File: src/rtl/dpram_pkg.sv
// Shared types and defaults for the dual-port RAM port-A initiator.
// The read tag pairs a valid flag with the address of the word in flight.
package dpram_pkg;

  localparam int DPRAM_ADDR_WIDTH = 5;
  localparam int DPRAM_DATA_WIDTH = 8;
  localparam int DPRAM_LEN_WIDTH  = 4;

  typedef enum logic {
    ST_IDLE  = 1'b0,
    ST_ISSUE = 1'b1
  } state_e;

  typedef struct packed {
    logic                        valid;
    logic [DPRAM_ADDR_WIDTH-1:0] addr;
  } rd_tag_t;

endpackage

File: src/rtl/dpram_rd_pipe.sv
// Fixed-depth delay line for read tags; a synchronous reset flushes
// every stage so no response can emerge for beats issued before it.
module dpram_rd_pipe #(
  parameter int ADDR_WIDTH = 5,
  parameter int DEPTH      = 1
) (
  input  logic                  clk,
  input  logic                  rst,
  input  logic                  in_valid,
  input  logic [ADDR_WIDTH-1:0] in_addr,
  output logic                  out_valid,
  output logic [ADDR_WIDTH-1:0] out_addr
);

  typedef struct packed {
    logic                  valid;
    logic [ADDR_WIDTH-1:0] addr;
  } tag_t;

  tag_t stage_r [DEPTH];

  // Shift tags one stage per clock, flushing on reset.
  always_ff @(posedge clk) begin
    if (rst) begin
      for (int i = 0; i < DEPTH; i++) begin
        stage_r[i] <= '0;
      end
    end else begin
      stage_r[0].valid <= in_valid;
      stage_r[0].addr  <= in_addr;
      for (int i = 1; i < DEPTH; i++) begin
        stage_r[i] <= stage_r[i-1];
      end
    end
  end

  assign out_valid = stage_r[DEPTH-1].valid;
  assign out_addr  = stage_r[DEPTH-1].addr;

endmodule

File: src/rtl/dpram_port_master.sv
// Port-A initiator: turns a valid/ready request stream into registered RAM
// pin activity (single writes, incrementing read bursts) and tagged read responses.
module dpram_port_master
  import dpram_pkg::*;
#(
  parameter int ADDR_WIDTH = DPRAM_ADDR_WIDTH,
  parameter int DATA_WIDTH = DPRAM_DATA_WIDTH,
  parameter int LEN_WIDTH  = DPRAM_LEN_WIDTH,
  parameter int RD_LATENCY = 1
) (
  input  logic                  clk_A,
  input  logic                  rst_A,
  input  logic                  req_valid,
  output logic                  req_ready,
  input  logic                  req_write,
  input  logic [ADDR_WIDTH-1:0] req_addr,
  input  logic [LEN_WIDTH-1:0]  req_len,
  input  logic [DATA_WIDTH-1:0] req_wdata,
  output logic [DATA_WIDTH-1:0] datain_A,
  output logic [ADDR_WIDTH-1:0] addr_A,
  output logic                  wr_enA,
  output logic                  enA,
  input  logic [DATA_WIDTH-1:0] dataout_A,
  output logic                  rsp_valid,
  output logic [ADDR_WIDTH-1:0] rsp_addr,
  output logic [DATA_WIDTH-1:0] rsp_data
);

  state_e                state_r;
  logic [LEN_WIDTH-1:0]  cnt_r;
  logic [ADDR_WIDTH-1:0] addr_r;
  logic [DATA_WIDTH-1:0] wdata_r;
  logic                  wr_en_r;
  logic                  en_n_r;
  logic                  rsp_valid_r;
  logic [ADDR_WIDTH-1:0] rsp_addr_r;
  logic [DATA_WIDTH-1:0] rsp_data_r;

  logic                  ready_s;
  logic                  accept_s;
  logic                  rd_beat_s;
  logic                  tag_valid_s;
  logic [ADDR_WIDTH-1:0] tag_addr_s;

  // Ready when idle or on the last beat of a command, never while in reset.
  always_comb begin
    ready_s = 1'b0;
    if (rst_A) begin
      ready_s = 1'b0;
    end else begin
      case (state_r)
        ST_IDLE:  ready_s = 1'b1;
        ST_ISSUE: ready_s = (cnt_r == {LEN_WIDTH{1'b0}});
        default:  ready_s = 1'b0;
      endcase
    end
  end

  assign req_ready = ready_s;
  assign accept_s  = req_valid & ready_s;

  // Command sequencer: load on accept, step through burst beats, else fall idle.
  always_ff @(posedge clk_A) begin
    if (rst_A) begin
      state_r <= ST_IDLE;
      cnt_r   <= {LEN_WIDTH{1'b0}};
      addr_r  <= {ADDR_WIDTH{1'b0}};
      wdata_r <= {DATA_WIDTH{1'b0}};
      wr_en_r <= 1'b0;
      en_n_r  <= 1'b1;
    end else if (accept_s) begin
      state_r <= ST_ISSUE;
      cnt_r   <= req_write ? {LEN_WIDTH{1'b0}} : req_len;
      addr_r  <= req_addr;
      wdata_r <= req_wdata;
      wr_en_r <= req_write;
      en_n_r  <= 1'b0;
    end else if ((state_r == ST_ISSUE) && (cnt_r != {LEN_WIDTH{1'b0}})) begin
      // Address wraps naturally at the top of the address space.
      state_r <= ST_ISSUE;
      cnt_r   <= cnt_r - LEN_WIDTH'(1);
      addr_r  <= addr_r + ADDR_WIDTH'(1);
      en_n_r  <= 1'b0;
    end else begin
      state_r <= ST_IDLE;
      wr_en_r <= 1'b0;
      en_n_r  <= 1'b1;
    end
  end

  assign enA      = en_n_r;
  assign wr_enA   = wr_en_r;
  assign addr_A   = addr_r;
  assign datain_A = wdata_r;

  // A read beat is on the pins this cycle; its tag meets the data RD_LATENCY
  // cycles later and the response register below adds the final stage.
  assign rd_beat_s = (state_r == ST_ISSUE) & ~wr_en_r;

  dpram_rd_pipe #(
    .ADDR_WIDTH (ADDR_WIDTH),
    .DEPTH      (RD_LATENCY)
  ) u_rd_pipe (
    .clk       (clk_A),
    .rst       (rst_A),
    .in_valid  (rd_beat_s),
    .in_addr   (addr_r),
    .out_valid (tag_valid_s),
    .out_addr  (tag_addr_s)
  );

  // Response stage: capture RAM data alongside its emerging tag.
  always_ff @(posedge clk_A) begin
    if (rst_A) begin
      rsp_valid_r <= 1'b0;
      rsp_addr_r  <= {ADDR_WIDTH{1'b0}};
      rsp_data_r  <= {DATA_WIDTH{1'b0}};
    end else if (tag_valid_s) begin
      rsp_valid_r <= 1'b1;
      rsp_addr_r  <= tag_addr_s;
      rsp_data_r  <= dataout_A;
    end else begin
      rsp_valid_r <= 1'b0;
    end
  end

  assign rsp_valid = rsp_valid_r;
  assign rsp_addr  = rsp_addr_r;
  assign rsp_data  = rsp_data_r;

endmodule
File: config.mk
export PLATFORM = ihp-sg13g2
export DESIGN_NAME = dpram_port_master
export DESIGN_NICKNAME = d
export VERILOG_FILES = /design/src/rtl/dpram_pkg.sv /design/src/rtl/dpram_rd_pipe.sv /design/src/rtl/dpram_port_master.sv
export SDC_FILE = /design/constraint.sdc
export NUM_CORES = 1
export LEC_CHECK = 0
export BUFFER_PORTS_ARGS = -buffer_cell sg13g2_buf_2
export CAP_MARGIN = 5
export CORE_AREA = 22 22 107 110
export DETAILED_ROUTE_END_ITERATION = 10
export DIE_AREA = 0 0 129 132
export MAX_ROUTING_LAYER = Metal4
export PLACE_DENSITY = 0.76
export SETUP_SLACK_MARGIN = 0.02
export SYNTH_ARGS = -nofsm -noshare
export SYNTH_HDL_FRONTEND = slang
export SYNTH_SLANG_ARGS = --single-unit
File: constraint.sdc
create_clock -name clk_A -period 1.05 [get_ports clk_A]
set_input_delay 0.0525 -clock clk_A [delete_from_list [all_inputs] [get_ports clk_A]]
set_output_delay 0.0525 -clock clk_A [all_outputs]
set_load 0.02 [all_outputs]
==> results of run 1 <==
stage by stage:
step	total power [mW]	hold slack [ns]	instance area (sq um)	setup slack, ns
global route	3.307	0.004436	4540	0.01175
floorplan	2.396	0.1534	3578	0.09237
detailed placement	2.520	0.2273	4131	0.04741
finish	3.183	0.01126	4540	0.06549
global placement	2.511	0.2229	4131	0.08219
CTS	3.194	0.006272	4485	0.02230
cells in the final DEF, fill, tap and decap left out, types with 2 or more instances in the layout:
master,n
buf_4,9
buf_2,63
nand3_1,4
nand2_1,32
dfrbpq_2,4
nand2b_1,15
a21oi_1,31
nor2_1,6
dfrbpq_1,36
buf_1,19
and3_1,2
dlygate4sd3_1,13
and2_1,2
o21ai_1,9
a221oi_1,2
nor2b_1,9
a22oi_1,6
a21o_1,2
nor3_1,4
inv_1,3
tiehi,40
how the worst min path moves through the flow:
stage / endpoint / slack (ns)
finish: rsp_data[2] / 0.01
global route: rsp_data[6] / 0.004
CTS: rsp_data[3] / 0.006
detailed placement: datain_A[5] / 0.23
global placement: cnt_r[3] / 0.22
floorplan: datain_A[5] / 0.15
tightest hold or removal path, cell delays in order:
cell and delay, ns:
buf_2 0.06, nand2_1 0.04, a21oi_1 0.05
timing repair:
| item | 4_1_cts | 5_1_grt |
|---|---|---|
| setup buffers | 1 | 4 |
| hold buffers | 13 | 0 |
| gates resized for setup | 2 | 7 |
| endpoints found under the setup margin | 1 | 12 |
| endpoints found under the hold margin | 14 | 0 |
| pin swaps | 1 | 6 |
cell type report:
| type | count | area, sq um |
|---|---|---|
| inverters | 3 | 16.33 |
| tie cells | 40 | 290.3 |
| multi-input cells | 132 | 1190 |
| repair buffers | 96 | 945.3 |
| flip-flops and latches | 40 | 1967 |
| fillers | 394 | 2805 |
| clock buffers | 9 | 130.6 |
cell families (layout without fill, tap and decap cells):
| logic type | count (synthesis) | after routing | synth area share |
|---|---|---|---|
| xor gates and xnor gates | 1 | 1 | 0.004406 |
| DFF | 40 | 40 | 0.5948 |
| other | 1 | 40 | 0.002203 |
| AOI/OAI and AO/OA | 51 | 51 | 0.1508 |
| buffers and inverters | 14 | 108 | 0.04185 |
| and+or+nand+nor | 80 | 80 | 0.2060 |
report_power, final:
group / switching, mW / total (mW) / internal [mW]
clock network: 0.323 / 0.637 / 0.314
registers: 0.0340 / 2.19 / 2.15
logic: 0.185 / 0.360 / 0.175
total: 0.543 / 3.18 / 2.64
per-layer routing:
metal	part of all wire	up-vias	GRT usage
Metal2	0.57	663	0.1452
Metal5	0	-	-
Metal1	-	895	-
Metal3	0.42	21	0.08133
Metal4	0.012	0	0
flip-flops by register name, indices dropped and copies added, names as in the netlist:
name               cells
datain_A               8
rsp_data               8
u_rd_pipe.stage_r      6
addr_A                 5
rsp_addr               5
cnt_r                  4
enA                    1
rsp_valid              1
state_r                1
wr_enA                 1
cells in the mapped netlist, drive strengths merged:
cell	number
buf	11
inv	3
tiehi	1
a21oi	32
and2	2
nand2b	15
a221oi	2
dfrbpq	40
nand3	4
a21o	2
nand4	1
and3	2
nand2	33
nor2	7
a22oi	6
or4	1
o21ai	9
nor2b	9
or2	1
nor3	4
nor4	1
xor2	1
==> metrics, run 1 <==
status=finished, final reports clean; DR WL Metal4=84 um; total leakage power=199.7 nW; Initial Util=0.4486; total core area=7345 sq um; crit path capture=addr_A[1]; Final Util=0.6181; Crit path max-delay family=simple AND/OR/NAND/NOR gates; I/O pin cnt=59; setup violators final=0; hpwl dp=5166 um; IO Port Bufs=58; distinct cell type count after synthesis=28; first-pass GRT wire length=10050 um; max-fanout violation count=0; vias in the first global route=1612; critical path endpoint category=flop; Slew Limit Fails=0; Worst R2R End=addr_A[1]; GRT overflow=0; Num CTS Buffers=9; clock root cell=buf_4; Relative slew margins=0.9333; Seq/Total Area, Yosys=0.5948; startpoint types=flop; Levels on crit path=5; Cells after DPL=293; total global-route track usage=0.07600; Synth warnings=1; PD cells=701.1 nW/um^2; post-route ant nets=0; htree depth=3; CP startpoint=cnt_r[0]; Iteration-0 DRC Markers=62; # nets final=351; clock sinks=40; R2R Setup Slk=0.07 ns; worst path required time=1.15 ns; worst r2r src=cnt_r[0]; DRC=0; non-filler cells, final=320; n_diodes=0; Yosys top cell area share=0.5948; Die Wd=129 um; Pre-antenna DRT Iters=4; CP cell instances=or4_2 > a21oi_2 > buf_2 > a22oi_1 > a21oi_1; FF-to-FF path depth=5; Final GP Congestion=0.6230; dominant cell type by area after synthesis=dfrbpq_1; CTS max path bufs=2; Worst Path Buf+Inv=1; # Taps=0; MaxCap Viol Count=0; CP Data Arrival Time=1.08 ns; Syn Std Cell Area=3295 sq um; Hold Path Class=in -> reg; Setup Skew=0.005926 ns; Routed Metal3 length=2819 um; clock latency at the later pin of the worst-skew pair=0.22 ns; Avg WL per Cell=21.06 um; Syn Area/Cell=17.62 sq um; Worst Min Path Start=dataout_A[2]; Least-Margin Pin Slew=0.1673 ns; FP Rows=23; Hold Crit Depth=3; Post-Synthesis Cells=187; wl on Metal2=3835 um; RSZ-0062 raised after global routing=true; die height=132 um; Hold Vio Cnt, Final=0; die area=17030 sq um; Worst-path clk slew=0.04 ns; top post-synthesis cells by area=dfrbpq_1, a21oi_1, nand2_1; initial antenna violation count=0; setup TNS=0 ns; CTS tree=built; share of layout cells above drive strength 1=0.2531; VDD IR max=7336 uV; WL final=6738 um; Crit Path Category=reg -> reg; largest net degree at the start of global routing=9; Yosys reg bits=40; total number of vias=1579; final worst path period share=0.9376; CP max FO=5; min cycle time layout=0.9845 ns; Via density=4.934; fmax=1016 MHz; Slowest Stage Delay on Critical Path=0.29 ns; P&R area growth vs syn=37.78%; slowest stage cell, crit path=or4_2
No activity file was read; power rests on OpenSTA's default activity.
==> run 2: changes to the inputs <==
--- a/config.mk
+++ b/config.mk
@@ -5,7 +5,7 @@
 export SDC_FILE = /design/constraint.sdc
 export NUM_CORES = 1
 export LEC_CHECK = 0
-export BUFFER_PORTS_ARGS = -buffer_cell sg13g2_buf_2
+export BUFFER_PORTS_ARGS = -buffer_cell sg13g2_buf_4
 export CAP_MARGIN = 5
 export CORE_AREA = 22 22 107 110
 export DETAILED_ROUTE_END_ITERATION = 10
==> metrics, run 2 (synthesis results as in run 1) <==
MaxCap Viol Count=0 (unchanged); fmax=984.6 MHz (-3.1%); GRT overflow=0 (unchanged); Hold EP=rsp_data[1]; final instance area=5008 sq um (+10%); PD cells=653.0 nW/um^2 (-6.9%); Die Wd=129 um (unchanged); CTS max path bufs=2 (unchanged); RSZ-0062 raised after global routing=true; final worst path period share=0.9673 (+0.02969); DRC=0 (unchanged); CP cell instances=or4_2 > buf_2 > a21oi_2 > o21ai_1 > a21oi_1; status=finished, final reports clean; R2R Setup Slk=0.03 ns (-0.03 ns); first-pass GRT wire length=10990 um (+9.3%); final total power=3.270 mW (+2.8%); Setup Skew=0.006628 ns (+0.0007024 ns); Initial Util=0.4486 (unchanged); Final GP Congestion=0.6364 (+2.2%); min cycle time layout=1.016 ns (+0.03118 ns); Via density=5.036 (+2.1%); Crit Path Category=reg -> reg; setup violators final=0 (unchanged); largest net degree at the start of global routing=9 (unchanged); total leakage power=179.4 nW (-10%); worst r2r src=cnt_r[1]; Worst-path clk slew=0.04 ns (about the same); critical path endpoint category=flop; share of layout cells above drive strength 1=0.2492 (-0.003876); Pre-antenna DRT Iters=4 (unchanged); Hold Crit Depth=3 (unchanged); total number of vias=1677 (+6.2%); commonest cells after routing, fill and taps aside=buf_4, tiehi, dfrbpq_1; hpwl dp=5410 um (+4.7%); # nets final=364 (+3.7%); Slowest Stage Delay on Critical Path=0.29 ns (about the same); CP max FO=5 (unchanged); slowest stage cell, crit path=or4_2; final hold slack=0.006489 ns (-0.004768 ns); Setup WS pre-CTS=0.04159 ns (-0.005818 ns); # Taps=0 (unchanged); post-route ant nets=0 (unchanged); Avg WL per Cell=22.41 um (+6.4%); FP Rows=23 (unchanged); VDD IR max=4376 uV (-40%); I/O pin cnt=59 (unchanged); Slew Limit Fails=0 (unchanged); Relative slew margins=0.9322 (-0.001099); Cells after DPL=293 (unchanged); FF-to-FF path depth=5 (unchanged); Final Util=0.6818 (+0.06373); die area=17030 sq um (unchanged); max-fanout violation count=0 (unchanged); n_diodes=0 (unchanged); fin worst setup slack=0.03431 ns (-0.03118 ns); setup TNS=0 ns (unchanged); CP Data Arrival Time=1.12 ns (+0.04 ns); clock root cell=buf_4; Num CTS Buffers=9 (unchanged); most common cell after layout, fill and taps aside=buf_4; htree depth=3 (unchanged); total core area=7345 sq um (unchanged); CTS tree=built; IO Port Bufs=58 (unchanged); clock sinks=40 (unchanged); Hold Path Class=in -> reg; Worst R2R End=addr_A[3]; initial antenna violation count=0 (unchanged); vias in the first global route=1689 (+4.8%); non-filler cells, final=333 (+4.1%); Least-Margin Pin Slew=0.1701 ns (+0.002755 ns); total global-route track usage=0.08328 (+0.007274); startpoint types=flop; area of placed instances=4449 sq um (+7.7%); WL final=7461 um (+11%); P&R area growth vs syn=51.98%; Worst Min Path Start=dataout_A[1]; Hold Vio Cnt, Final=0 (unchanged); die height=132 um (unchanged); Iteration-0 DRC Markers=145 (+130%); clock latency at the later pin of the worst-skew pair=0.23 ns (about the same); worst path required time=1.15 ns (about the same); CP startpoint=cnt_r[1]
run 2: worst max-delay path by stage:
stage	end	slack, ns	depth (start not counted)
detailed placement	addr_A[3]	0.04	4
CTS	addr_A[3]	0.03	4
finish	addr_A[3]	0.03	5
global placement	datain_A[5]	0.08	5
global route	addr_A[3]	-0.02	5
floorplan	addr_A[2]	0.09	5
run 2: per-layer routing:
metal	wire length (um)	GRT usage	vias up
Metal1	-	-	921
Metal2	4134	0.1622	713
Metal3	2993	0.08584	43
Metal4	333	0.001096	0
Metal5	0	-	-
run 2: cell type report:
cell class / instances / area (sq um)
Fill cell: 373 / 2337
Sequential cell: 40 / 1967
Timing Repair Buffer: 109 / 1397
Multi-Input combinational cell: 132 / 1207
Tie cell: 40 / 290.3
Clock buffer: 9 / 130.6
Inverter: 3 / 16.33
run 2: repair_timing:
item                                   CTS  global route
gates resized for setup                  5             7
setup buffers                            1            13
pin swaps                                0             5
cloned                                   0             0
endpoints found under the hold margin   19             0
setup endpoints to repair                3            14
hold buffers                            17             0
run 2: critical path, delay by kind of cell (launching register included):
family / cells / cell delay (ns)
buf+inv: 1 / 0.10
simple gates: 1 / 0.29
flops: 1 / 0.20
compound gates: 3 / 0.30
run 2: power breakdown:
group	internal [mW]	total [mW]	switching [mW]
clock network	0.314	0.640	0.326
logic	0.239	0.437	0.199
registers	2.15	2.19	0.0415
==> run 3: changes to the inputs <==
--- a/config.mk
+++ b/config.mk
@@ -5,14 +5,16 @@
 export SDC_FILE = /design/constraint.sdc
 export NUM_CORES = 1
 export LEC_CHECK = 0
+export ABC_AREA = 1
 export BUFFER_PORTS_ARGS = -buffer_cell sg13g2_buf_4
 export CAP_MARGIN = 5
-export CORE_AREA = 22 22 107 110
+export CORE_AREA = 22 22 108 111
 export DETAILED_ROUTE_END_ITERATION = 10
-export DIE_AREA = 0 0 129 132
+export DIE_AREA = 0 0 130 133
 export MAX_ROUTING_LAYER = Metal4
 export PLACE_DENSITY = 0.76
 export SETUP_SLACK_MARGIN = 0.02
+export SKIP_CTS_REPAIR_TIMING = 1
 export SYNTH_ARGS = -nofsm -noshare
 export SYNTH_HDL_FRONTEND = slang
 export SYNTH_SLANG_ARGS = --single-unit
==> metrics, run 3 <==
status=finished, final reports clean; most common cell after layout, fill and taps aside=buf_4; DRC=0 (unchanged); first-pass GRT wire length=10270 um (-6.5%); CP max FO=5 (unchanged); Yosys reg bits=40 (unchanged); GR Util Metal4=0 (-0.001096); Avg WL per Cell=20.02 um (-11%); # nets final=380 (+4.4%); vias in the first global route=1649 (-2.4%); total core area=7470 sq um (+1.7%); Iteration-0 DRC Markers=67 (-54%); CTS max path bufs=2 (unchanged); clock latency at the later pin of the worst-skew pair=0.23 ns (about the same); fmax=967.2 MHz (-1.8%); Pre-antenna DRT Iters=4 (unchanged); final worst path period share=0.9847 (+0.01735); Die Wd=130 um (+0.78%); dominant cell type by area after synthesis=dfrbpq_1; clock sinks=40 (unchanged); non-filler cells, final=349 (+4.8%); total leakage power=185.3 nW (+3.3%); worst path required time=1.00 ns (-0.15 ns); hpwl dp=5311 um (-1.8%); startpoint types=flop; Hold Vio Cnt, Final=0 (unchanged); Crit path max-delay family=simple AND/OR/NAND/NOR gates; Post-synth top cells=dfrbpq_1, inv_1, nand3_1; WL final=6987 um (-6.4%); largest net degree at the start of global routing=9 (unchanged); Crit Path Category=reg -> out; Least-Margin Pin Slew=0.1701 ns (+0.00008321 ns); MaxCap Viol Count=0 (unchanged); # Taps=0 (unchanged); post-synthesis xor/xnor area fraction=0.03003 (+0.02562); distinct cell type count after synthesis=21 (-25%); Yosys top cell area share=0.5791 (-0.01567); grt Metal2 use=0.1458 (-0.01636); PD cells=710.7 nW/um^2 (+8.8%); total global-route track usage=0.07561 (-0.007664); total number of vias=1681 (+0.24%); GRT overflow=0 (unchanged); final hold slack=0.002956 ns (-0.003533 ns); die area=17290 sq um (+1.5%); compound-gate portion of the synthesized area=0.1035 (-0.04734); Hold Path Class=in -> reg; Syn Area/Cell=16.43 sq um (-6.8%); GRT Metal3 Usage=0.07957 (-0.006271); GRT busiest layer=Metal2; Worst Min Path Start=dataout_A[5]; Post-Synthesis Cells=206 (+10%); htree depth=3 (unchanged); setup violators final=0 (unchanged); max-fanout violation count=0 (unchanged); Syn Std Cell Area=3384 sq um (+2.7%); Num CTS Buffers=9 (unchanged); top-count cell post-synth=dfrbpq_1; P&R area growth vs syn=48.74%; post-route ant nets=0 (unchanged); Final GP Congestion=0.6533 (+2.7%); Via density=4.817 (-4.4%); n_diodes=0 (unchanged); Worst Path Buf+Inv=3 (+2); Relative slew margins=0.9321 (about the same); CTS tree=built; I/O pin cnt=59 (unchanged); Initial Util=0.4530 (+0.004383); Synth warnings=1 (unchanged); initial antenna violation count=0 (unchanged); simple-gate share of the synthesized area=0.1871 (-0.01883); min cycle time layout=1.034 ns (+0.01821 ns); Seq/Total Area, Yosys=0.5791 (-0.01567); Slew Limit Fails=0 (unchanged); VDD IR max=9007 uV (+110%); setup TNS=0 ns (unchanged); top post-synthesis cells by area=dfrbpq_1, nand3_1, o21ai_1; Worst-path clk slew=0.04 ns (about the same); slowest stage cell, crit path=dfrbpq_2; clock root cell=buf_4; critical path endpoint category=output port; RSZ-0062 raised after global routing=true; commonest cells after routing, fill and taps aside=buf_4, tiehi, dfrbpq_1; IO Port Bufs=58 (unchanged); worst r2r src=cnt_r[1]; Multi-input gate area=1085 sq um (-10%); multiplexer share of the synthesized area=0 (unchanged); FP Rows=23 (unchanged); CP cell instances=nor2_2 > nand3_1 > nand2_2 > inv_2 > nor2_2 > buf_8 > buf_8; main combinational cell family by area after synthesis=simple AND/OR/NAND/NOR gates; sequential cell area=1963 sq um (-0.18%); # fillers=387 (+3.8%); die height=133 um (+0.76%); Slowest Stage Delay on Critical Path=0.19 ns (-0.10 ns); CP startpoint=cnt_r[1]; share of layout cells above drive strength 1=0.2378 (-0.01143); CP Data Arrival Time=0.98 ns (-0.14 ns); Setup Skew=0.005173 ns (-0.001455 ns); Synth Flop Type=dfrbpq_1; Cells after DPL=313 (+6.8%)
[run 3: layout make-up]
type	instances	area share
repair buffers	107	0.2714
multi-input cells	117	0.2156
clock buffers	9	0.02596
inverters	36	0.03929
tie cells	40	0.05768
flip-flops and latches	40	0.3900
[run 3: per-stage QoR]
stage / utilization / setup slack, ns / total power [mW] / cell area, sq um
after floorplan: - / 0.1380 / 2.633 / 3667
after global placement: 0.6075 / 0.07151 / 2.863 / 4538
after detailed placement: 0.6075 / 0.008252 / 2.874 / 4538
after CTS: 0.6250 / -0.1223 / 3.513 / 4668
after global routing: 0.6738 / -0.06109 / 3.730 / 5033
final: 0.6738 / 0.01609 / 3.577 / 5033
[run 3: where the power goes]
group / total (mW) / internal, mW / switching, mW
Combinational: 0.645 / 0.329 / 0.315
Sequential: 2.29 / 2.24 / 0.0534
Clock: 0.641 / 0.314 / 0.327
[run 3: layer usage]
layer | vias up | wire (um)
Metal2 | 699 | 4092
Metal1 | 951 | -
Metal3 | 31 | 2798
Metal4 | 0 | 95
Metal5 | - | 0
[run 3: worst paths after layout]
check | end | slack, ns | depth (start not counted)
hold reg to reg | rsp_addr[4] | 0.28 | 2
hold / removal | rsp_data[5] | 0.003 | 3
setup reg to reg | cnt_r[0] | 0.04 | 9
setup / recovery | req_ready | 0.02 | 7
[run 3: cell families (layout without fill, tap and decap cells)]
group / after synthesis / after routing
compound gates: 38 / 38
xor+xnor: 7 / 7
buf+inv: 48 / 152
flops: 40 / 40
other cells: 1 / 40
simple gates: 72 / 72
[run 3: worst min-delay path: stages]
cell,delay [ns]
buf_4,0.06
inv_1,0.03
a21oi_1,0.05
